This design was run with modified .lib files in place of the original ASAP7 PDK's. Gate delays, capacitances and power were changed (see the excerpt below), so these are not the results of the original ASAP7. The PDK's .lef, .gds and wire RC files are unchanged.

===== config.mk =====
export PLATFORM = asap7
export DESIGN_NAME = imem_loader
export DESIGN_NICKNAME = d
export VERILOG_FILES = /design/src/rtl/imem_loader_pkg.sv /design/src/rtl/imem_loader_checksum.sv /design/src/rtl/imem_loader.sv
export SDC_FILE = /design/constraint.sdc
export NUM_CORES = 1
export LEC_CHECK = 0
export BUFFER_PORTS_ARGS = -buffer_cell BUFx4_ASAP7_75t_R
export CAP_MARGIN = 25
export CELL_PAD_IN_SITES_DETAIL_PLACEMENT = 0
export CELL_PAD_IN_SITES_GLOBAL_PLACEMENT = 2
export CORE_UTILIZATION = 40
export CORNER = WC
export DETAILED_ROUTE_END_ITERATION = 16
export GPL_ROUTABILITY_DRIVEN = 0
export PLACE_DENSITY_LB_ADDON = 0.1
export SYNTH_ARGS = -nofsm -noshare
export SYNTH_HDL_FRONTEND = slang
export SYNTH_SLANG_ARGS = --single-unit
export WC_NLDM_LIB_FILES = /design/modified/asap7sc7p5t_AO_RVT_SS_nldm_211120.lib /design/modified/asap7sc7p5t_INVBUF_RVT_SS_nldm_220122.lib /design/modified/asap7sc7p5t_OA_RVT_SS_nldm_211120.lib /design/modified/asap7sc7p5t_SIMPLE_RVT_SS_nldm_211120.lib /design/modified/asap7sc7p5t_SEQ_RVT_SS_nldm_220123.lib

===== constraint.sdc =====
# times in ps, capacitances in fF
create_clock -name clk -period 817 [get_ports clk]
set_input_delay 163.4 -clock clk [delete_from_list [all_inputs] [get_ports clk]]
set_output_delay 163.4 -clock clk [all_outputs]
set_load 1 [all_outputs]

===== src/rtl/imem_loader_pkg.sv =====
`default_nettype none
// ============================================================================
// Module   : imem_loader_pkg
// Purpose  : Shared types for the boot-time instruction memory loader:
//            FSM state encoding, checksum width and header legality helper.
// Config   : LOADER_CHECKSUM_EN (consumed by imem_loader / checksum block)
// Revision : 1.0 - initial release
// ============================================================================
package imem_loader_pkg;

  localparam int CSUM_WIDTH = 8;

  typedef logic [CSUM_WIDTH-1:0] csum_t;

  typedef enum logic [2:0] {
    HDR_HI  = 3'd0,
    HDR_LO  = 3'd1,
    PAYLOAD = 3'd2,
    CHECK   = 3'd3,
    DONE    = 3'd4,
    ERROR   = 3'd5
  } state_t;

  // A header word count is legal when it is non-zero and fits in imem.
  function automatic logic header_ok(input logic [15:0] count,
                                     input logic [16:0] max_words);
    return (count != 16'd0) && ({1'b0, count} <= max_words);
  endfunction

endpackage
`default_nettype wire


===== src/rtl/imem_loader_checksum.sv =====
`default_nettype none
// ============================================================================
// Module   : imem_loader_checksum
// Purpose  : XOR accumulator over payload bytes with synchronous clear and
//            enable. Only built when LOADER_CHECKSUM_EN is defined.
// Revision : 1.0 - initial release
// ============================================================================
`ifdef LOADER_CHECKSUM_EN
module imem_loader_checksum
  import imem_loader_pkg::*;
(
  input  logic  clk,
  input  logic  reset_n,
  input  logic  clear,
  input  logic  enable,
  input  csum_t data,
  output csum_t sum
);

  // Running XOR of every enabled byte since the last clear.
  always_ff @(posedge clk or negedge reset_n) begin
    if (!reset_n) begin
      sum <= '0;
    end else if (clear) begin
      sum <= '0;
    end else if (enable) begin
      sum <= sum ^ data;
    end
  end

endmodule
`endif
`default_nettype wire


===== src/rtl/imem_loader.sv =====
`default_nettype none
// ============================================================================
// Module   : imem_loader
// Purpose  : Boot-time writer for instruction memory. Accepts a
//            length-prefixed byte stream (count_hi, count_lo, 4*count bytes)
//            and writes it to imem from byte address 0, holding the CPU
//            until the image is complete.
// Config   : LOADER_CHECKSUM_EN - adds a trailing XOR checksum byte.
// Revision : 1.0 - initial release
// ============================================================================
module imem_loader
  import imem_loader_pkg::*;
#(
  parameter int ADDR_WIDTH = 10,
  parameter int MAX_WORDS  = 2**(ADDR_WIDTH-2)
) (
  input  logic                  clk,
  input  logic                  reset_n,
  input  logic                  rx_valid,
  input  logic [7:0]            rx_data,
  output logic                  rx_ready,
  output logic                  mem_we,
  output logic [ADDR_WIDTH-1:0] mem_addr,
  output logic [7:0]            mem_wdata,
  output logic                  cpu_hold,
  output logic                  load_done,
  output logic                  load_error
);

  state_t                state;
  state_t                next_state;
  logic [7:0]            hdr_hi;
  // One bit wider than the address so a full image (4*MAX_WORDS) never wraps.
  logic [ADDR_WIDTH:0]   counter;
  logic [ADDR_WIDTH:0]   total;
  logic                  beat;
  logic                  last_byte;
  logic [15:0]           count_w;

  assign rx_ready  = (state == HDR_HI) || (state == HDR_LO) ||
                     (state == PAYLOAD) || (state == CHECK);
  assign beat      = rx_valid && rx_ready;
  assign last_byte = (counter == total - 1'b1);
  assign count_w   = {hdr_hi, rx_data};

`ifdef LOADER_CHECKSUM_EN
  csum_t sum;

  imem_loader_checksum u_checksum (
    .clk     (clk),
    .reset_n (reset_n),
    .clear   ((state == HDR_LO) && beat),
    .enable  ((state == PAYLOAD) && beat),
    .data    (rx_data),
    .sum     (sum)
  );
`endif

  // State register.
  always_ff @(posedge clk or negedge reset_n) begin
    if (!reset_n) begin
      state <= HDR_HI;
    end else begin
      state <= next_state;
    end
  end

  // Next-state decode; DONE and ERROR are absorbing until reset.
  always_comb begin
    next_state = state;
    case (state)
      HDR_HI:  if (beat) next_state = HDR_LO;
      HDR_LO:  if (beat) next_state = header_ok(count_w, 17'(MAX_WORDS)) ? PAYLOAD : ERROR;
      PAYLOAD: begin
        if (beat && last_byte) begin
`ifdef LOADER_CHECKSUM_EN
          next_state = CHECK;
`else
          next_state = DONE;
`endif
        end
      end
      CHECK: begin
`ifdef LOADER_CHECKSUM_EN
        if (beat) next_state = (rx_data == sum) ? DONE : ERROR;
`else
        // Unreachable without the checksum; fail safe with the CPU held.
        next_state = ERROR;
`endif
      end
      DONE:    next_state = DONE;
      ERROR:   next_state = ERROR;
      default: next_state = ERROR;
    endcase
  end

  // Header latch, image length and payload byte counter.
  always_ff @(posedge clk or negedge reset_n) begin
    if (!reset_n) begin
      hdr_hi  <= '0;
      total   <= '0;
      counter <= '0;
    end else if (beat) begin
      if (state == HDR_HI) begin
        hdr_hi <= rx_data;
      end else if (state == HDR_LO) begin
        total   <= {count_w[ADDR_WIDTH-2:0], 2'b00};
        counter <= '0;
      end else if (state == PAYLOAD) begin
        counter <= counter + 1'b1;
      end
    end
  end

  // Registered outputs: one-cycle write latency, release after the last write retires.
  always_ff @(posedge clk or negedge reset_n) begin
    if (!reset_n) begin
      mem_we     <= 1'b0;
      mem_addr   <= '0;
      mem_wdata  <= '0;
      cpu_hold   <= 1'b1;
      load_done  <= 1'b0;
      load_error <= 1'b0;
    end else begin
      mem_we     <= beat && (state == PAYLOAD);
      if (beat && (state == PAYLOAD)) begin
        mem_addr  <= counter[ADDR_WIDTH-1:0];
        mem_wdata <= rx_data;
      end
      cpu_hold   <= (state != DONE);
      load_done  <= (state == DONE);
      load_error <= (state == ERROR);
    end
  end

endmodule
`default_nettype wire


===== asap7_excerpts/config.mk =====
# Excerpt of asap7/config.mk
# The design's config.mk overrides what is set with ?=.
export DONT_USE_CELLS          = *x1p*_ASAP7* *xp*_ASAP7*
export DONT_USE_CELLS          += SDF* ICG*
export PLACE_DENSITY ?= 0.60
export MIN_ROUTING_LAYER       ?= M2
export MIN_CLK_ROUTING_LAYER   ?= M4
export MAX_ROUTING_LAYER       ?= M7

===== asap7_excerpts/tech.lef =====
# Excerpt of asap7/lef/asap7_tech_1x_201209.lef
LAYER M1
  TYPE ROUTING ;
  DIRECTION VERTICAL ;
  PITCH 0.036 ;
  WIDTH 0.018 ;
END M1
LAYER M2
  TYPE ROUTING ;
  DIRECTION HORIZONTAL ;
  WIDTH 0.018 ;
  PITCH 0.045 0.036 ;
END M2
LAYER M3
  TYPE ROUTING ;
  DIRECTION VERTICAL ;
  PITCH 0.036 ;
  WIDTH 0.018 ;
END M3
LAYER M4
  TYPE ROUTING ;
  DIRECTION HORIZONTAL ;
  PITCH 0.048 ;
  WIDTH 0.024 ;
END M4
LAYER M5
  TYPE ROUTING ;
  DIRECTION VERTICAL ;
  PITCH 0.048 ;
  WIDTH 0.024 ;
END M5
LAYER M6
  TYPE ROUTING ;
  DIRECTION HORIZONTAL ;
  PITCH 0.064 ;
  WIDTH 0.032 ;
END M6
LAYER M7
  TYPE ROUTING ;
  DIRECTION VERTICAL ;
  PITCH 0.064 ;
  WIDTH 0.032 ;
  TYPE ROUTING ;
  DIRECTION VERTICAL ;
END M7
# Excerpt of asap7/lef/asap7sc7p5t_28_R_1x_220121a.lef
SITE asap7sc7p5t
  CLASS CORE ;
  SIZE 0.054 BY 0.270 ;
END asap7sc7p5t

===== asap7_excerpts/setRC.tcl =====
# Excerpt of asap7/setRC.tcl
# kohm/um and fF/um, for estimates until the routed wires are extracted.
set_layer_rc -layer M2 -resistance 4.62311E-02 -capacitance 1.84542E-01
set_layer_rc -layer M3 -resistance 3.63251E-02 -capacitance 1.53955E-01
set_layer_rc -layer M4 -resistance 2.03083E-02 -capacitance 1.89434E-01
set_layer_rc -layer M5 -resistance 1.93005E-02 -capacitance 1.71593E-01
set_layer_rc -layer M6 -resistance 1.18619E-02 -capacitance 1.76146E-01
set_layer_rc -layer M7 -resistance 1.25311E-02 -capacitance 1.47030E-01
set_wire_rc -signal -resistance 3.23151E-02 -capacitance 1.73323E-01
set_wire_rc -clock -resistance 5.13971E-02 -capacitance 1.44549E-01

===== asap7_excerpts/modified/cells.lib =====
/* Modified .lib (not the original ASAP7 values) */
/* An excerpt, not the whole library; the values are the modified ones that the flow read. It holds,
   for a selection of cell families, the type with the most total area after synthesis of run 1.
   Some cells of the worst setup path after layout of run 1 are included. Some of that path's arcs
   have their delay table, with only the index points near the path's slews and loads. Of an arc's
   conditions, only those that set its delay on the path are kept. The other tables are samples, cut
   to their first index points. Units and nominal conditions, the same in each file, are given once.
   Everything else is left out. */
/* /design/modified/asap7sc7p5t_AO_RVT_SS_nldm_211120.lib (modified) */
library (asap7sc7p5t_AO_RVT_SS_nldm_211120) {
  delay_model : table_lookup;
  capacitive_load_unit (1,ff);
  leakage_power_unit : "1pW";
  time_unit : "1ps";
  voltage_unit : "1V";
  nom_voltage : 0.63;
  lu_table_template (delay_template_7x7_x1) {
    variable_1 : input_net_transition;
    variable_2 : total_output_net_capacitance;
  }
  power_lut_template (power_template_7x7_x1) {
    variable_1 : input_transition_time;
    variable_2 : total_output_net_capacitance;
  }
  cell (AO21x1_ASAP7_75t_R) {
    area : 0.08748;
    leakage_power () {
      value : 1659.39;
    }
    pin (Y) {
      direction : output;
      function : "(A1 * A2) + (B)";
      max_capacitance : 46.08;
      timing () {
        related_pin : "A1";
        timing_sense : positive_unate;
        timing_type : combinational;
        cell_rise (delay_template_7x7_x1) {
          index_1 ("5, 10, 20");
          index_2 ("0.72, 1.44, 2.88");
          values ( \
            "26.0022, 31.5353, 41.7294", \
            "27.3328, 32.8692, 43.0619", \
            "29.9064, 35.4067, 45.6027" \
          );
        }
      }
      internal_power () {
        related_pin : "B";
        when : "(!A1 * !A2)";
        rise_power (power_template_7x7_x1) {
          index_1 ("5, 10, 20");
          index_2 ("0.72, 1.44");
          values ( \
            "0.117246, 0.121092", \
            "0.113849, 0.117845", \
            "0.107605, 0.11114" \
          );
        }
      }
    }
    pin (A1) {
      direction : input;
      capacitance : 0.4682;
      rise_capacitance : 0.4682;
      fall_capacitance : 0.461425;
    }
    pin (A2) {
      direction : input;
      capacitance : 0.480709;
      rise_capacitance : 0.480493;
      fall_capacitance : 0.480709;
    }
    pin (B) {
      direction : input;
      capacitance : 0.481518;
      rise_capacitance : 0.47806;
      fall_capacitance : 0.481518;
    }
  }
}
/* /design/modified/asap7sc7p5t_INVBUF_RVT_SS_nldm_220122.lib (modified) */
library (asap7sc7p5t_INVBUF_RVT_SS_nldm_211120) {
  lu_table_template (delay_template_7x7_x1) {
    variable_1 : input_net_transition;
    variable_2 : total_output_net_capacitance;
  }
  cell (BUFx2_ASAP7_75t_R) {
    area : 0.0729;
    leakage_power () {
      value : 1753.89;
    }
    pin (Y) {
      direction : output;
      function : "A";
      max_capacitance : 92.16;
      timing () {
        related_pin : "A";
        timing_sense : positive_unate;
        timing_type : combinational;
        cell_rise (delay_template_7x7_x1) {
          index_1 ("5, 10");
          index_2 ("1.44, 2.88");
          values ( \
            "21.9664, 26.7343", \
            "23.6738, 28.463" \
          );
        }
      }
    }
    pin (A) {
      direction : input;
      capacitance : 0.33429;
      rise_capacitance : 0.33429;
      fall_capacitance : 0.334208;
    }
  }
  cell (INVx1_ASAP7_75t_R) {
    area : 0.04374;
    leakage_power () {
      value : 735.444;
    }
    pin (Y) {
      direction : output;
      function : "!A";
      max_capacitance : 46.08;
      timing () {
        related_pin : "A";
        timing_sense : negative_unate;
        timing_type : combinational;
        cell_rise (delay_template_7x7_x1) {
          index_1 ("5, 10, 20");
          index_2 ("0.72, 1.44, 2.88");
          values ( \
            "15.4008, 22.6661, 37.012", \
            "18.1435, 25.4589, 39.8212", \
            "23.5755, 31.0446, 45.4392" \
          );
        }
      }
    }
    pin (A) {
      direction : input;
      capacitance : 0.497739;
      rise_capacitance : 0.497739;
      fall_capacitance : 0.497176;
    }
  }
}
/* /design/modified/asap7sc7p5t_OA_RVT_SS_nldm_211120.lib (modified) */
library (asap7sc7p5t_OA_RVT_SS_nldm_211120) {
  lu_table_template (delay_template_7x7_x1) {
    variable_1 : input_net_transition;
    variable_2 : total_output_net_capacitance;
  }
  power_lut_template (power_template_7x7_x1) {
    variable_1 : input_transition_time;
    variable_2 : total_output_net_capacitance;
  }
  cell (OA21x2_ASAP7_75t_R) {
    area : 0.10206;
    leakage_power () {
      value : 2695.33;
    }
    pin (Y) {
      direction : output;
      function : "(A1 * B) + (A2 * B)";
      max_capacitance : 92.16;
      timing () {
        related_pin : "A1";
        timing_sense : positive_unate;
        timing_type : combinational;
        cell_rise (delay_template_7x7_x1) {
          index_1 ("5, 10");
          index_2 ("1.44, 2.88, 5.76");
          values ( \
            "27.7815, 33.1195, 42.4365", \
            "29.1901, 34.5355, 43.8555" \
          );
        }
      }
      internal_power () {
        related_pin : "B";
        when : "(!A1 * A2)";
        rise_power (power_template_7x7_x1) {
          index_1 ("5, 10");
          index_2 ("1.44, 2.88");
          values ( \
            "0.206481, 0.215552", \
            "0.203592, 0.212343" \
          );
        }
      }
    }
    pin (A1) {
      direction : input;
      capacitance : 0.384754;
      rise_capacitance : 0.381248;
      fall_capacitance : 0.384754;
    }
    pin (A2) {
      direction : input;
      capacitance : 0.407193;
      rise_capacitance : 0.407193;
      fall_capacitance : 0.406609;
    }
    pin (B) {
      direction : input;
      capacitance : 0.398706;
      rise_capacitance : 0.398706;
      fall_capacitance : 0.39416;
    }
  }
}
/* /design/modified/asap7sc7p5t_SIMPLE_RVT_SS_nldm_211120.lib (modified) */
library (asap7sc7p5t_SIMPLE_RVT_SS_nldm_211120) {
  lu_table_template (delay_template_7x7_x1) {
    variable_1 : input_net_transition;
    variable_2 : total_output_net_capacitance;
  }
  cell (AND2x2_ASAP7_75t_R) {
    area : 0.08748;
    leakage_power () {
      value : 2371.38;
    }
    pin (Y) {
      direction : output;
      function : "(A * B)";
      max_capacitance : 92.16;
      timing () {
        related_pin : "B";
        timing_sense : positive_unate;
        timing_type : combinational;
        cell_rise (delay_template_7x7_x1) {
          index_1 ("5, 10, 20");
          index_2 ("1.44, 2.88");
          values ( \
            "23.2376, 27.9556", \
            "24.603, 29.3192", \
            "27.2758, 31.979" \
          );
        }
      }
    }
    pin (A) {
      direction : input;
      capacitance : 0.286397;
      rise_capacitance : 0.286397;
      fall_capacitance : 0.279779;
    }
    pin (B) {
      direction : input;
      capacitance : 0.313848;
      rise_capacitance : 0.313528;
      fall_capacitance : 0.313848;
    }
  }
  cell (NAND2x1_ASAP7_75t_R) {
    area : 0.08748;
    leakage_power () {
      value : 1101.49;
    }
    pin (Y) {
      direction : output;
      function : "(!A) + (!B)";
      max_capacitance : 46.08;
      timing () {
        related_pin : "A";
        timing_sense : negative_unate;
        timing_type : combinational;
        cell_rise (delay_template_7x7_x1) {
          index_1 ("5, 10");
          index_2 ("0.72, 1.44, 2.88");
          values ( \
            "12.6808, 16.7017, 24.5741", \
            "14.0737, 18.1291, 26.0342" \
          );
        }
      }
    }
    pin (A) {
      direction : input;
      capacitance : 0.887903;
      rise_capacitance : 0.887903;
      fall_capacitance : 0.856723;
    }
    pin (B) {
      direction : input;
      capacitance : 0.887466;
      rise_capacitance : 0.887378;
      fall_capacitance : 0.887466;
    }
  }
  cell (NOR2x1_ASAP7_75t_R) {
    area : 0.08748;
    leakage_power () {
      value : 1122.6;
    }
    pin (Y) {
      direction : output;
      function : "(!A * !B)";
      max_capacitance : 46.08;
      timing () {
        related_pin : "A";
        timing_sense : negative_unate;
        timing_type : combinational;
        cell_rise (delay_template_7x7_x1) {
          index_1 ("5, 10");
          index_2 ("0.72, 1.44, 2.88");
          values ( \
            "19.9409, 26.5906, 39.7447", \
            "22.2748, 28.9738, 42.182" \
          );
        }
      }
    }
    pin (A) {
      direction : input;
      capacitance : 0.639339;
      rise_capacitance : 0.620903;
      fall_capacitance : 0.639339;
    }
    pin (B) {
      direction : input;
      capacitance : 0.649845;
      rise_capacitance : 0.649845;
      fall_capacitance : 0.648673;
    }
  }
  cell (OR3x1_ASAP7_75t_R) {
    area : 0.08748;
    leakage_power () {
      value : 1333.93;
    }
    pin (Y) {
      direction : output;
      function : "(A) + (B) + (C)";
      max_capacitance : 46.08;
      timing () {
        related_pin : "C";
        timing_sense : positive_unate;
        timing_type : combinational;
        cell_fall (delay_template_7x7_x1) {
          index_1 ("40, 80");
          index_2 ("0.72, 1.44, 2.88");
          values ( \
            "75.4419, 83.7686, 97.355", \
            "84.351, 93.0035, 106.92" \
          );
        }
      }
    }
    pin (A) {
      direction : input;
      capacitance : 0.362458;
      rise_capacitance : 0.362458;
      fall_capacitance : 0.36197;
    }
    pin (B) {
      direction : input;
      capacitance : 0.337196;
      rise_capacitance : 0.332844;
      fall_capacitance : 0.337196;
    }
    pin (C) {
      direction : input;
      capacitance : 0.33754;
      rise_capacitance : 0.331643;
      fall_capacitance : 0.33754;
    }
  }
  cell (OR4x1_ASAP7_75t_R) {
    area : 0.10206;
    pin (Y) {
      direction : output;
      function : "(A) + (B) + (C) + (D)";
      max_capacitance : 46.08;
      timing () {
        related_pin : "C";
        timing_sense : positive_unate;
        timing_type : combinational;
        cell_fall (delay_template_7x7_x1) {
          index_1 ("40, 80, 160");
          index_2 ("2.88, 5.76");
          values ( \
            "118.641, 143.866", \
            "128.559, 153.973", \
            "143.243, 169.494" \
          );
        }
      }
    }
    pin (A) {
      direction : input;
      capacitance : 0.365632;
      rise_capacitance : 0.365632;
      fall_capacitance : 0.363772;
    }
    pin (B) {
      direction : input;
      capacitance : 0.336521;
      rise_capacitance : 0.332297;
      fall_capacitance : 0.336521;
    }
    pin (C) {
      direction : input;
      capacitance : 0.333863;
      rise_capacitance : 0.328645;
      fall_capacitance : 0.333863;
    }
    pin (D) {
      direction : input;
      capacitance : 0.346464;
      rise_capacitance : 0.340092;
      fall_capacitance : 0.346464;
    }
  }
  cell (TIEHIx1_ASAP7_75t_R) {
    area : 0.04374;
    leakage_power () {
      value : 0.902816;
    }
    pin (H) {
      direction : output;
      function : "1";
    }
  }
  cell (XNOR2x2_ASAP7_75t_R) {
    area : 0.16038;
    leakage_power () {
      value : 3607.96;
    }
    pin (Y) {
      direction : output;
      function : "(A * B) + (!A * !B)";
      max_capacitance : 92.16;
    }
    pin (A) {
      direction : input;
      capacitance : 0.667621;
      rise_capacitance : 0.667019;
      fall_capacitance : 0.667621;
    }
    pin (B) {
      direction : input;
      capacitance : 0.635505;
      rise_capacitance : 0.635505;
      fall_capacitance : 0.5725;
    }
  }
  cell (XOR2x2_ASAP7_75t_R) {
    area : 0.16038;
    pin (Y) {
      direction : output;
      function : "(A * !B) + (!A * B)";
      max_capacitance : 92.16;
      timing () {
        related_pin : "B";
        timing_sense : negative_unate;
        timing_type : combinational;
        when : "A";
        cell_rise (delay_template_7x7_x1) {
          index_1 ("10, 20, 40");
          index_2 ("1.44, 2.88, 5.76");
          values ( \
            "65.6856, 73.5767, 87.1843", \
            "70.345, 78.2427, 91.8383", \
            "79.112, 86.9879, 100.606" \
          );
        }
      }
    }
    pin (A) {
      direction : input;
      capacitance : 0.626969;
      rise_capacitance : 0.579795;
      fall_capacitance : 0.626969;
    }
    pin (B) {
      direction : input;
      capacitance : 0.666855;
      rise_capacitance : 0.666855;
      fall_capacitance : 0.660932;
    }
  }
}
/* /design/modified/asap7sc7p5t_SEQ_RVT_SS_nldm_220123.lib (modified) */
library (asap7sc7p5t_SEQ_RVT_SS_nldm_220123) {
  lu_table_template (delay_template_7x7) {
    variable_1 : input_net_transition;
    variable_2 : total_output_net_capacitance;
  }
  power_lut_template (passive_power_template_7x1) {
    variable_1 : input_transition_time;
  }
  cell (DFFASRHQNx1_ASAP7_75t_R) {
    area : 0.37908;
    leakage_power () {
      value : 2402.63;
    }
    pin (QN) {
      direction : output;
      function : "IQN";
      max_capacitance : 46.08;
      timing () {
        related_pin : "CLK";
        timing_sense : non_unate;
        timing_type : rising_edge;
        cell_fall (delay_template_7x7) {
          index_1 ("20, 40, 80");
          index_2 ("1.44, 2.88, 5.76");
          values ( \
            "91.4205, 105.056, 124.779", \
            "98.0486, 111.693, 131.403", \
            "108.659, 122.304, 142.034" \
          );
        }
      }
    }
    pin (CLK) {
      direction : input;
      capacitance : 0.360205;
      rise_capacitance : 0.360205;
      fall_capacitance : 0.359719;
      internal_power () {
        when : "(!D * !RESETN * !SETN * !QN)";
        rise_power (passive_power_template_7x1) {
          index_1 ("5, 10, 20");
          values ( \
            "0.167692, 0.16645, 0.164483" \
          );
        }
      }
    }
    pin (D) {
      direction : input;
      capacitance : 0.438083;
      rise_capacitance : 0.438083;
      fall_capacitance : 0.433005;
    }
    pin (RESETN) {
      direction : input;
      capacitance : 0.584341;
      rise_capacitance : 0.584341;
      fall_capacitance : 0.581885;
    }
    pin (SETN) {
      direction : input;
      capacitance : 0.85192;
      rise_capacitance : 0.85192;
      fall_capacitance : 0.851497;
    }
    ff (IQN,IQNN) {
      clear : "!SETN";
      clocked_on : "CLK";
      next_state : "!D";
      preset : "!RESETN";
    }
  }
}

The following results are with the modified .lib, not the original.
### Yosys cells after proc, flatten, opt, wreduce, memory -nomap -nowiden

Cells that the tools add are included.

| word-level totals | value |
|---|---|
| ROM bits | 0 |
| memories kept | 0 |
| register bits after elaboration | 53 |
| word-level logic and storage cells | 45 |
| output and inout port bits | 23 |
| latch bits | 0 |
| bits in writable memories | 0 |
| input bits | 11 |

| cells by class | value |
|---|---|
| magnitude comparators | 1 |
| equality and inequality tests | 10 |
| add/sub/neg operators | 2 |
| shifts and indexed selects | 0 |
| multiply operators | 0 |
| multiplexer cells | 7 |
| bitwise operators | 1 |
| div/mod/pow operators | 0 |
| reduce and logical (&&, ||, !) cells | 14 |

Operator list:

| kind | count |
|---|---|
| 11-bit 2-to-1 mux | 2 |
| 16-bit by 9-bit <= comparator with 1-bit output (second input constant) | 1 |
| 16-bit nonzero test | 1 |
| 3-bit 2-to-1 mux | 4 |
| 3-bit one-hot mux with 4 select lines | 1 |
| 11-bit by 1-bit adder with 11-bit output (second input constant) | 1 |
| 11-bit == test | 1 |
| 11-bit by 1-bit subtractor with 11-bit output (second input constant) | 1 |
| 3-bit AND reduction | 3 |
| 3-bit by 2-bit == test with 1-bit output (second input constant) | 2 |
| 3-bit == test (second input constant) | 2 |
| 2-bit != test (second input constant) | 3 |
| 1-bit logical AND | 4 |
| 3-bit by 1-bit == test with 1-bit output (second input constant) | 1 |
| 3-bit zero test | 1 |
| 1-bit logical OR | 3 |
| 3-bit != test (second input constant) | 1 |
| 2-bit AND reduction | 1 |
| 2-bit nonzero test | 1 |
| 1-bit NOT | 1 |

### Logic depth before layout (Yosys ltp)

Gate-level depths: netlist of run 1.

| depth | value |
|---|---|
| word-level depth | 8 |
| mapped depth | 8 |
| depth with buffers taken out | 6 |

### Least setup slack after synthesis of run 1

No wires, ideal clock.

| timing path | value |
|---|---|
| path kind | reg-to-reg |
| start point | register counter[2] |
| end point | register counter[10] |
| path buffers | 1 |
| arrival time | 584.2 ps |
| slack | 200.9 ps |
| library setup time | 31.8 ps |
| data required time | 785.2 ps |
| clock period less this slack | 616.1 ps |
| cell stages (with the launch flop) | 8 |
| cells stage by stage | DFFASRHQNx1 > BUFx3 > OR4x1 > OR4x1 > OR3x1 > OR3x1 > XOR2x2 > AND2x2 |

| between the ends | value |
|---|---|
| cells in the longest elaborated chain, start to end | 3 |

RTL lines:

| item | line | text |
|---|---|---|
| start, declared | imem_loader.sv:34 | `logic [ADDR_WIDTH:0] counter;` |
| start signal, assigned | imem_loader.sv:110 | `counter <= counter + 1'b1;` |
| 11-bit by 1-bit adder with 11-bit output | imem_loader.sv:110 |  |
| 11-bit 2-to-1 mux | imem_loader.sv:109 | `end else if (state == PAYLOAD) begin` |
| 11-bit 2-to-1 mux | imem_loader.sv:106 | `end else if (state == HDR_LO) begin` |

Every way passes these cells. The select of a mux whose other input is x is not followed.
A chain may end at the register's enable or synchronous reset.

### Final worst setup path of run 1

Same ends and word-level chain as after synthesis.

### The excerpt's cells in the synthesized netlist of run 1

Instances and area:

| library cell | count | area of all instances (µm²) |
|---|---|---|
| DFFASRHQNx1 | 53 | 20.091 |
| AO21x1 | 26 | 2.274 |
| OA21x2 | 21 | 2.143 |
| BUFx2 | 28 | 2.041 |
| AND2x2 | 17 | 1.487 |
| INVx1 | 34 | 1.487 |
| NAND2x1 | 15 | 1.312 |
| NOR2x1 | 15 | 1.312 |
| XNOR2x2 | 7 | 1.123 |
| OR3x1 | 8 | 0.700 |
| XOR2x2 | 4 | 0.642 |
| OR4x1 | 6 | 0.612 |
| TIEHIx1 | 1 | 0.044 |
| types not in the excerpt (14) | 42 | 4.913 |
| all cells | 277 | 40.182 |

### Slew, load and delay along the final worst setup path of run 1

With extracted wires. A load is pins plus wire; the timer also models wire resistance, so a delay can differ from the table's value at that load.

| launch | value |
|---|---|
| path kind | reg-to-reg |
| clock arrival at the launching flip-flop | 69.6 ps |

Arcs:

| library cell | pins | edge in and out | input wire delay (ps) | input transition (ps) | load (fF) | arc delay (ps) |
|---|---|---|---|---|---|---|
| DFFASRHQNx1 | CLK -> QN | rise -> fall | 0.0 | 58.1 | 4.46 | 127.1 |
| OR4x1 | C -> Y | fall -> fall | 0.4 | 75.1 | 2.98 | 128.1 |
| OR4x1 | D -> Y | fall -> fall | 0.4 | 70.6 | 2.71 | 124.2 |
| OR3x1 | C -> Y | fall -> fall | 0.3 | 66.4 | 1.75 | 92.7 |
| OR3x1 | C -> Y | fall -> fall | 0.2 | 46.1 | 0.69 | 76.5 |
| XOR2x2 | B -> Y | fall -> rise | 0.0 | 30.4 | 0.33 | 68.8 |
| AND2x2 | B -> Y | rise -> rise | 0.0 | 16.5 | 0.48 | 23.2 |

| end of the path | value |
|---|---|
| arrival time | 711.6 ps |
| data required time | 859.5 ps |
| slack | 148.0 ps |

The following results are with the modified .lib, not the original.
==> run summary, run 1 <==
The run finished with clean final reports. The die is 12.02 um wide. Summing the sequential cell areas from Yosys gives 50.00% of the chip area. The count of nets left with antenna violations once routing finished came out at 0. For the starting utilization of the core area, the log shows 41.38%. The setup check on the worst reg-to-reg path leaves a slack of 148 ps.

The number of nets in the finished design was 351. The first routing iteration left 69 violations. For the count of endpoints failing hold in the final timing report, the log shows 0. The via count of the routed design is 2507, and the hold-fix buffer count after cts is 0. Including well taps, the total number of placed cells is 405. TritonCTS created 5 clock buffers.

The library cells used most frequently in the layout, excluding fill and tap cells, are DFFASRHQNx1_ASAP7_75t_R (53), TIEHIx1_ASAP7_75t_R (53), BUFx4_ASAP7_75t_R (34). In the final layout, the share of cells above drive strength 1 is 28.45%. The tools report the max-cap violation count as 0. After filler insertion, the fill cell instance count of the layout stands at 538. Entering global routing, the biggest net connects 54 pins.

The number of antenna diodes in the final layout is 0. Sequential fraction of design power: 51.9%. The die is 12.02 um tall.

In the synthesized netlist, the number of instances is 277. The count of final max-slew check failures came out at 0. The sequential cells in the finished layout cover a total of 20.09 um2. The worst register-to-register path ends at counter[10]. The shortest period the worst path allows was 669.0 ps.

The clock net in this run drives a total of 53 sinks. The worst register-to-register path has a depth of 6. The die covers 144.5 um2. STA classifies the critical path startpoint as a flip-flop. Measured on the finished design, the core utilization comes to 47.84%. The via-per-instance ratio is 6.070. For this run, the number of standard cells in the final layout without fillers is 413.

Root buffer cell: BUFx2_ASAP7_75t_R. The clock passes through at most 2 buffers. Static timing analysis puts the maximum clock frequency at 1495 MHz.

Worst hold path class: flip-flop to flip-flop. Number of optimization iterations in the first detailed-route pass: 3. Post-CTS timing repair inserted 0 buffers for setup. The internal power contribution came out at 0.04594 mW. The via count of the first global-routing pass was 2448. The per-instance average area after synthesis was 0.1451 um2. The switching power as a share of total power came out at 29.00%. The worst setup path is captured at a flip-flop.

TritonCTS built the clock tree. The final critical-path share of the clock period is 81.89%. For this design the static power due to leakage is 507.2 nW. The critical path start-end classification was flip-flop to flip-flop. The count of state elements after synthesis was 53. Data on the critical path is required at its endpoint by 860 ps.

The smallest hold slack was 78.95 ps; the headroom to the max-slew limit was 51.91%. The startpoint identified for the worst hold timing path is mem_addr[4]. The netlist area before placement came out at 40.18 um2. In the routed design, unresolved DRC markers number 0. The clock group share of total power is 41.1%. Compared with the post-synthesis result, the final layout area differs by 15.60%. The share of total power dissipated in combinational logic is 7.0%.

The number of cells on the worst hold path was 1. Data arrives at the worst endpoint at 712 ps. The wire-length estimate of the detail-placed layout is 496.5 um. The routed wire length was 685 um.

The logs give 1 for the total number of yosys warnings and 0.06541 mW for the total power consumption of the routed design. Setup violations remaining at the end of the flow were counted as 0. Of all nets on the critical path, the largest fanout is 6. Row generation in the floorplan step produced 36 rows. The global-route wire length before repair was 1.163 mm; the clock latency on the worst-skew pair was 71 ps. The worst hold path terminates at mem_addr[4].

Pin placement for this block handled 34 I/O pins. Multi-input combinational cell area: 16.34 um2. In this run, post-CTS repair resized a total of 0 instances. After detailed routing, the average wire length per cell comes to 1.659 um. For the pin with the worst max-slew slack, the measured transition is 153.9 ps.

After global routing the overflow that remains totals 0. The most critical setup path has its startpoint at counter[2]. The placeable core region is 97.10 um2. For the total global routing track utilization, the log shows 6.076%.

For this design the total switching power over the nets is 0.01897 mW. Setup repair after global routing left no endpoint under its margin. The maximum vdd ir drop is 0.7697 mV, and the maximum clock skew at final layout is 9.481 ps. The count of distinct cell types in the synthesized netlist was 27; the clock transition at the registers of the reported paths was 58 ps. Adding up every negative setup slack in the final design gives 0 ps. For the number of levels the H-tree was split into, the log shows 2. Buffers placed on the I/O ports in this run total 33. In this run the power density over the cells is 1408 nW/um2. The startpoint identified for the worst register-to-register timing path is counter[2].
## final cells by class
cell class | count | area share (%)
timing repair buffer | 34 | 7.564
tie | 53 | 4.991
sequential | 53 | 43.25
multi-input combinational | 159 | 35.19
clock inverter | 2 | 0.2511
clock buffer | 6 | 1.004
inverter | 34 | 3.233
tap | 72 | 4.520
## cell families after synthesis
group           count (synthesis)  synth area share (%)
compound gates                 71                 18.76
xor+xnor                       11                 4.390
buf+inv                        64                 9.216
flops                          53                 50.00
other cells                     1                0.1089
simple gates                   77                 17.53
## per-stage QoR
step           area (um2)  setup slack [ps]
2_1_floorplan       42.46             200.9
3_3_place_gp        45.87             167.9
3_5_place_dp        45.87             162.0
4_1_cts             46.45             151.6
5_1_grt             46.45             133.4
6_report            46.45             148.0
## routing by layer
layer	vias up	part of all wire (%)	global-route usage, %	wire (um)
M3	93	48	11.70	326
M1	958	-	-	-
M4	22	5.7	1.928	39
M5	0	3.6	1.824	25
M7	-	0	0	0
M2	1434	43	14.39	293
M6	0	0	0	0
## flip-flops by register name (all words and copies together) (netlist names), 3 cells and up
| name | count |
|---|---|
| counter | 11 |
| mem_addr | 10 |
| total | 9 |
| hdr_hi | 8 |
| mem_wdata | 8 |
| state | 3 |
## worst max path at each step
stage | to | slack (ps) | cells past startpoint
2_1_floorplan | counter[10] | 201 | 7
3_3_place_gp | counter[10] | 168 | 6
3_5_place_dp | counter[10] | 162 | 6
4_1_cts | counter[10] | 152 | 6
5_1_grt | counter[10] | 133 | 6
6_report | counter[10] | 148 | 6
## critical path, stage by stage, from the launching register on
cell and delay, ps:
DFFASRHQNx1_ASAP7_75t_R 127, OR4x1_ASAP7_75t_R 128, OR4x1_ASAP7_75t_R 124, OR3x1_ASAP7_75t_R 93, OR3x1_ASAP7_75t_R 76, XOR2x2_ASAP7_75t_R 69, AND2x2_ASAP7_75t_R 23
## synthesized netlist by cell type (all sizes together)
cell type	instances	area, um2
AOI21	9	1.050
AND2	17	1.487
AND3	7	0.6124
BUF	30	2.216
OAI21	5	0.5832
XNOR2	7	1.123
INV	34	1.487
XOR2	4	0.6415
OA31	1	0.2187
NOR3	2	0.3208
AND5	1	0.1166
AOI211	1	0.1750
TIEHI	1	0.04374
AO22	1	0.1312
OR3	8	0.6998
AO21	26	2.274
AND4	3	0.3062
OR2	3	0.2624
DFFASRHQN	53	20.09
NAND2	15	1.312
OR4	6	0.6124
OAI22	5	0.7290
OA211	1	0.1166
NOR2	15	1.312
OA21	21	2.143
AO32	1	0.1166
## power groups by stage
stage,logic [mW],registers [mW],clock network [mW]
after global placement,0.00463,0.0351,0
after floorplan,0.00166,0.0351,0
after detailed placement,0.00463,0.0351,0
final,0.00460,0.0339,0.0269
after global routing,0.00500,0.0340,0.0293
after CTS,0.00464,0.0339,0.0277
No activity file was read; power rests on OpenSTA's default activity.
==> inputs of run 2 (changes only) <==
- clock period: 817 -> 650 ps (I/O delays scaled with it)
The following results are with the modified .lib, not the original.
==> run summary, run 2 (same netlist as run 1, synthesis figures left out) <==
The flow ran to the end, and the final reports show no timing, DRC or antenna violations. The clock drives 53 sinks. The routed length per placed instance was 1.705 um. Hold repair after CTS inserted 0 buffers.

The root buffer cell chosen for the clock tree is BUFx2_ASAP7_75t_R. The clock passes through at most 2 buffers. The tools report the category of the worst setup path launch point as a flip-flop. Number of buffers inserted by post-CTS setup repair: 0. The DRC violation count after routing is 0, and the die span in x is 12.02 um. Ranked by flip-flop count, first place goes to counter. The run gives 526.4 nW as the static leakage. Across all layers, the routed design uses 2501 vias. In the final layout, the registers with the most flip-flops are counter (11), mem_addr (10), total (9).

The final critical-path share of the clock period was 93.63%. The worst hold path class was input port to async pin. For the number of fillers in the final layout, the log shows 518.

Setup repair after global routing left no endpoint under its margin. TritonCTS created 5 clock buffers. The maximum vdd ir drop is 0.8512 mV. From synthesis to final layout, the design area changed by 17.06%.

The internal portion of the total power is 0.05774 mW. Counting I/O delays and the setup requirement, the final critical path takes 608.6 ps. Of the cells placed in the final design, the portion with a size suffix greater than 1 is 29.28%.

The critical path is of the flip-flop to flip-flop type. The critical path goes through OR4x1, OR4x1, OR3x1, OR3x1, XOR2x2, AND2x2. The logs give 0 for the number of inserted diodes and 2 for the number of levels the H-tree was split into.

Setup violations remaining at the end of the flow were counted as 0. For the final HPWL from detailed placement, the log shows 506.1 um. The run gives 0 as the quantity of gates resized following cts. In this run, the number of DRC markers left after iteration 0 of detailed routing was 81. The first detailed-routing pass took 2 iterations. The via-per-instance ratio is 5.998. STA classifies the critical path endpoint as a flip-flop. The highest attainable clock frequency is 1643 MHz, and the number of nets in the finished design is 355.

The combinational fraction of design power is 7.0%. The tools report the count of final max-slew check failures as 0. The largest individual stage delay along the critical path comes from the cell DFFASRHQNx1_ASAP7_75t_R. After clock tree synthesis, the clock-pin slew on the worst setup and hold paths is 55 ps. The total global routing overflow is 0, and the worst-margin pin slew is 153.8 ps. For the clock latency on the worst-skew pair, the log shows 71 ps. The remaining number of nets flagged by the antenna check after routing is 0, and the clock group share of total power is 40.8%. The logs give 2406 for the via count of the first global-routing pass and 0.02333 mW for the net switching power. Sequential cells account for 52.3% of the total power.

The routed length on M4 was 36 um. Across the run, the number of max-cap violations was 0. The largest fanout on the critical path is 5, and the switching power as a share of total power is 28.59%.

The top cell types in the final layout, fill and taps aside, are DFFASRHQNx1_ASAP7_75t_R (53), TIEHIx1_ASAP7_75t_R (53), BUFx4_ASAP7_75t_R (34). After layout, the design draws a total of 0.08159 mW. After detailed routing, the wire length on M2 is 322 um. Input and output buffers added on the ports amount to 33.

For the critical path required time, the log shows 700 ps. The maximum cell stage delay along the critical path is 120 ps, and the count of endpoints failing hold in the final timing report is 0. The total global routing track utilization was 6.036%. The signal arrival time at the worst endpoint was 659 ps. The register with the most flip-flops in the layout has 11 of them.

Row generation in the floorplan step produced 36 rows. For the headroom to the max-slew limit, the log shows 51.93%. The first global-routing pass estimated 1.147 mm of wire. Entering global routing, the biggest net connects 54 pins. The tools report the routed wire length as 711 um.

TritonCTS built the clock tree. The starting utilization of the core area is 41.38%, and the vertical die dimension is 12.02 um. The ratio of total power to cell area was 1735 nW/um2. The floorplan step defined a die boundary enclosing 144.5 um2. The run gives 34 as the number of placed I/O pins. Wire length on M3: 324 um. The core region is 97.10 um2. Setup total negative slack on the finished layout was measured at 0 ps. For the maximum clock skew at final layout, the log shows 8.362 ps.
run 2: cell count changes in the layout (fill, tap and decap cells not counted):
cell / delta
BUFx6f_ASAP7_75t_R: +4
run 2: power by group through the flow:
stage | registers, mW | clock network [mW] | logic, mW
after floorplan | 0.0441 | 0 | 0.00200
after global placement | 0.0441 | 0 | 0.00570
after detailed placement | 0.0441 | 0 | 0.00573
after CTS | 0.0426 | 0.0345 | 0.00573
after global routing | 0.0427 | 0.0369 | 0.00619
final | 0.0426 | 0.0333 | 0.00569
run 2: final timing paths:
kind	slack, ps	endpoint	from	depth (start not counted)
max	41	counter[10]	counter[0]	6
min	76	mem_we	reset_n	1
max reg2reg	41	counter[10]	counter[0]	6
min reg2reg	80	mem_addr[4]	mem_addr[4]	1
max in group asynchronous	490	cpu_hold	reset_n	1
min in group clk	80	mem_addr[4]	mem_addr[4]	1
run 2: cell type report:
cell class                 count  area, um2  share of cell area (%)
clock inverter                 2     0.1166                  0.2480
tie                           53      2.318                   4.929
sequential                    53      20.09                   42.72
timing repair buffer          38      4.097                   8.710
clock buffer                   6     0.4666                  0.9919
multi-input combinational    159      16.34                   34.75
tap                           72      2.100                   4.464
inverter                      34      1.502                   3.193
run 2: layer usage:
| metal | vias to the layer above | GRT usage [%] | share of wire (%) |
|---|---|---|---|
| M7 | - | 0 | 0 |
| M6 | 0 | 0 | 0 |
| M5 | 0 | 2.076 | 3.8 |
| M4 | 22 | 1.901 | 5.1 |
| M3 | 74 | 11.16 | 46 |
| M2 | 1439 | 14.62 | 45 |
| M1 | 966 | - | - |
run 2: critical path, delay by kind of cell, from the launching register on:
family / cells / cell delay (ps)
XOR/XNOR: 1 / 69
flip-flops: 1 / 120
AND/OR/NAND/NOR: 5 / 401
run 2: per-stage QoR:
step	worst slack, ps	utilization [%]	hold WS [ps]	area [um2]	cells
2_1_floorplan	33.93	-	76.39	42.46	329
3_3_place_gp	56.52	47.84	79.78	46.45	409
3_5_place_dp	50.04	47.84	80.34	46.45	409
4_1_cts	39.60	48.44	78.58	47.04	417
5_1_grt	24.94	48.44	74.83	47.04	417
6_report	41.40	48.44	75.63	47.04	417
==> inputs of run 3 (changes only) <==
- ABC_AREA: unset -> 1
The following results are with the modified .lib, not the original.
==> run summary, run 3 <==
The largest registers in the layout are counter (11), mem_addr (10), total (9). In the synthesized netlist the dominant register cell turns out to be DFFASRHQNx1_ASAP7_75t_R. For this run, the detailed router's first-pass iteration total came to 3.

The flow ran to the end, and the final reports show no timing, DRC or antenna violations. In this design, the stage delay of the slowest critical-path cell is 111 ps. The number of hold buffers added after CTS was 0. The total global routing track utilization is 6.469%. The logs give 60 for the violation count after the first detailed-routing iteration and 1.332 mm for the global-route wire length before repair. Across the VDD grid, the largest voltage drop is 1.453 mV.

For this configuration, the core starts out at a cell density of 40.67%. The tree is rooted in a BUFx4_ASAP7_75t_R. Pin placement for this block handled 34 I/O pins.

The register with the most flip-flops in the layout has 11 of them. Based on the critical path, the design can be clocked at up to 2183 MHz. Largest fanout on the critical path: 22. In this run the power density over the cells is 4743 nW/um2.

Across the run, the number of max-cap violations was 0. Summing over every cut layer, the via total after detailed routing is 2867. The family with the most delay on the worst path is simple AND/OR/NAND/NOR gates. Setup repair after global routing left no endpoint under its margin. From left edge to right edge, the die measures 12.67 um.

The shortest period the worst path allows was 458.2 ps. Share of layout cells above drive strength 1: 22.20%. The critical path required time is 692 ps. The critical path start-end classification is flip-flop to flip-flop. Count of distinct cell types in the synthesized netlist: 32.

The DRC violation count after routing is 0. The cell area that synthesis handed to floorplanning was 45.56 um2. Clock latency on the worst-skew pair, taken at its later pin, is 71 ps. The commonest cells after synthesis are DFFASRHQNx1_ASAP7_75t_R (53), INVx1_ASAP7_75t_R (49), NAND2x1_ASAP7_75t_R (46). The count of state elements after synthesis came out at 53.

The via-per-instance ratio works out to 5.875. More flip-flops sit in one register than any other, and that register is counter. Clock transition at the registers of the reported paths: 33 ps. No sink is reached through more buffers than the 2 on the longest clock path. Summed over all cells, the static leakage comes to 500.2 nW. The die covers 160.6 um2. The most common cell in the synthesized netlist is DFFASRHQNx1_ASAP7_75t_R. The design draws 0.2460 mW.

The number of buffer and inverter instances along the worst setup path is 2, and the number of inserted diodes is 0. The vertical die dimension was 12.67 um. STA classifies the critical path endpoint as a flip-flop. The number of setup buffers added after CTS is 0. The tools report the total global routing overflow as 0. The maximum number of pins on one net before global-route repair is 54, and the final HPWL from detailed placement is 639.6 um. The number of levels the H-tree was split into came out at 2.

Counting every instance in the synthesized netlist gives 343. After synthesis, the largest area contributor takes up 44.10% of total cell area. The number of buffers created by CTS is 5, and the signal arrival time at the worst endpoint is 500 ps. The count of final max-slew check failures came out at 0.

The worst path meets setup with 191.8 ps of slack. The run gives 53 as the number of clock sinks. In the final design database the tool counted 420 nets. Dividing the detail-routed wire length by the instance count gives 1.695 um. The via count of the first global-routing pass was 2687; the worst-margin pin slew was 158.1 ps. The share of flip-flops with an asynchronous set or reset after synthesis is 100.0%, and the quantity of gates resized following cts is 0. The placeable core region was 112.0 um2. By area the synthesized netlist is led by DFFASRHQNx1_ASAP7_75t_R (44%), NAND2x1_ASAP7_75t_R (8.8%), AND3x1_ASAP7_75t_R (6.9%). TritonCTS built the clock tree. The area growth from synthesis to layout is 13.83%. The headroom to the max-slew limit came out at 50.59%. The total number of yosys warnings is 1. Traced cell by cell, the critical path runs through INVx2, AND3x4, AND2x2, INVx3, OR3x1, OAI21x1.

The worst hold path class was input port to async pin. In the layout the commonest cells are DFFASRHQNx1_ASAP7_75t_R (53), TIEHIx1_ASAP7_75t_R (53), INVx1_ASAP7_75t_R (49). The count of port buffers added during placement came out at 33. The finished layout holds 488 standard cells, fillers aside.

The row count was 39. In this run the critical register-to-register path is launched from state[1]. The critical path's slowest cell was DFFASRHQNx1_ASAP7_75t_R. In this run the mean area of a mapped cell was 0.1328 um2.

The logs give 44.10% for the sequential fraction of the synthesis area and 0 for the count of endpoints failing hold in the final timing report. Wires add up to 827 um. On the final layout, the worst clock skew is 4.406 ps. The number of setup violations in the final report was 0. The library cell occupying the most area in the post-synthesis netlist was DFFASRHQNx1_ASAP7_75t_R. The worst path uses 70.48% of the clock period. The remaining number of nets flagged by the antenna check after routing was 0; the worst slack at placement was 197.2 ps. For the final routed database, the setup TNS stands at 0 ps. Counting tap cells, the placed design contains a total of 480 instances.

The most critical setup path has its startpoint at state[1]. Category of the worst setup path launch point: a flip-flop.
## run 3: cell types whose count changed after synthesis, sizes merged, moves of 8 or more
cell	previous run	this run
AND3	7	38
AO21	26	34
INV	34	59
NAND2	15	47
NAND3	0	10
OA21	21	13
OAI21	5	13
## run 3: cell type report
class	count	area [um2]
sequential	53	20.09
clock buffer	8	0.8165
fill	619	60.16
timing repair buffer	34	3.514
tap	78	2.274
tie	53	2.318
inverter	59	2.799
multi-input combinational	203	20.05
## run 3: report_power, final
group,internal (mW),switching (mW)
clock network,0.0258,0.0189
logic,0.0721,0.0543
registers,0.0613,0.0131
## run 3: cell families after synthesis
kind of cell	Yosys count	synth area share (%)
xor+xnor	4	1.440
buf+inv	86	11.81
other cells	1	0.09600
compound gates	66	14.37
simple gates	133	28.19
flops	53	44.10
## run 3: per-layer routing
layer,wire length [um],vias up,track usage (%)
M7,0,-,0
M6,0,0,0
M5,20,0,1.749
M4,50,21,1.988
M3,422,102,13.60
M2,334,1597,14.19
M1,-,1147,-
## run 3: worst paths after layout
check,end,slack (ps),cells past startpoint
max in group asynchronous,cpu_hold,492,1
worst min register to register,hdr_hi[7],90,2
worst max register to register,counter[3],192,6
min in group clk,hdr_hi[7],90,2
worst min-delay path,mem_addr[4],79,1
worst max-delay path,counter[3],192,6
## run 3: stage by stage
stage / utilization, % / instance area [um2] / hold WS, ps
finish: 46.30 / 51.86 / 79.16
global route: 46.30 / 51.86 / 80.42
detailed placement: 45.57 / 51.04 / 90.37
global placement: 45.57 / 51.04 / 90.86
floorplan: - / 47.84 / 83.05
CTS: 46.30 / 51.86 / 82.65
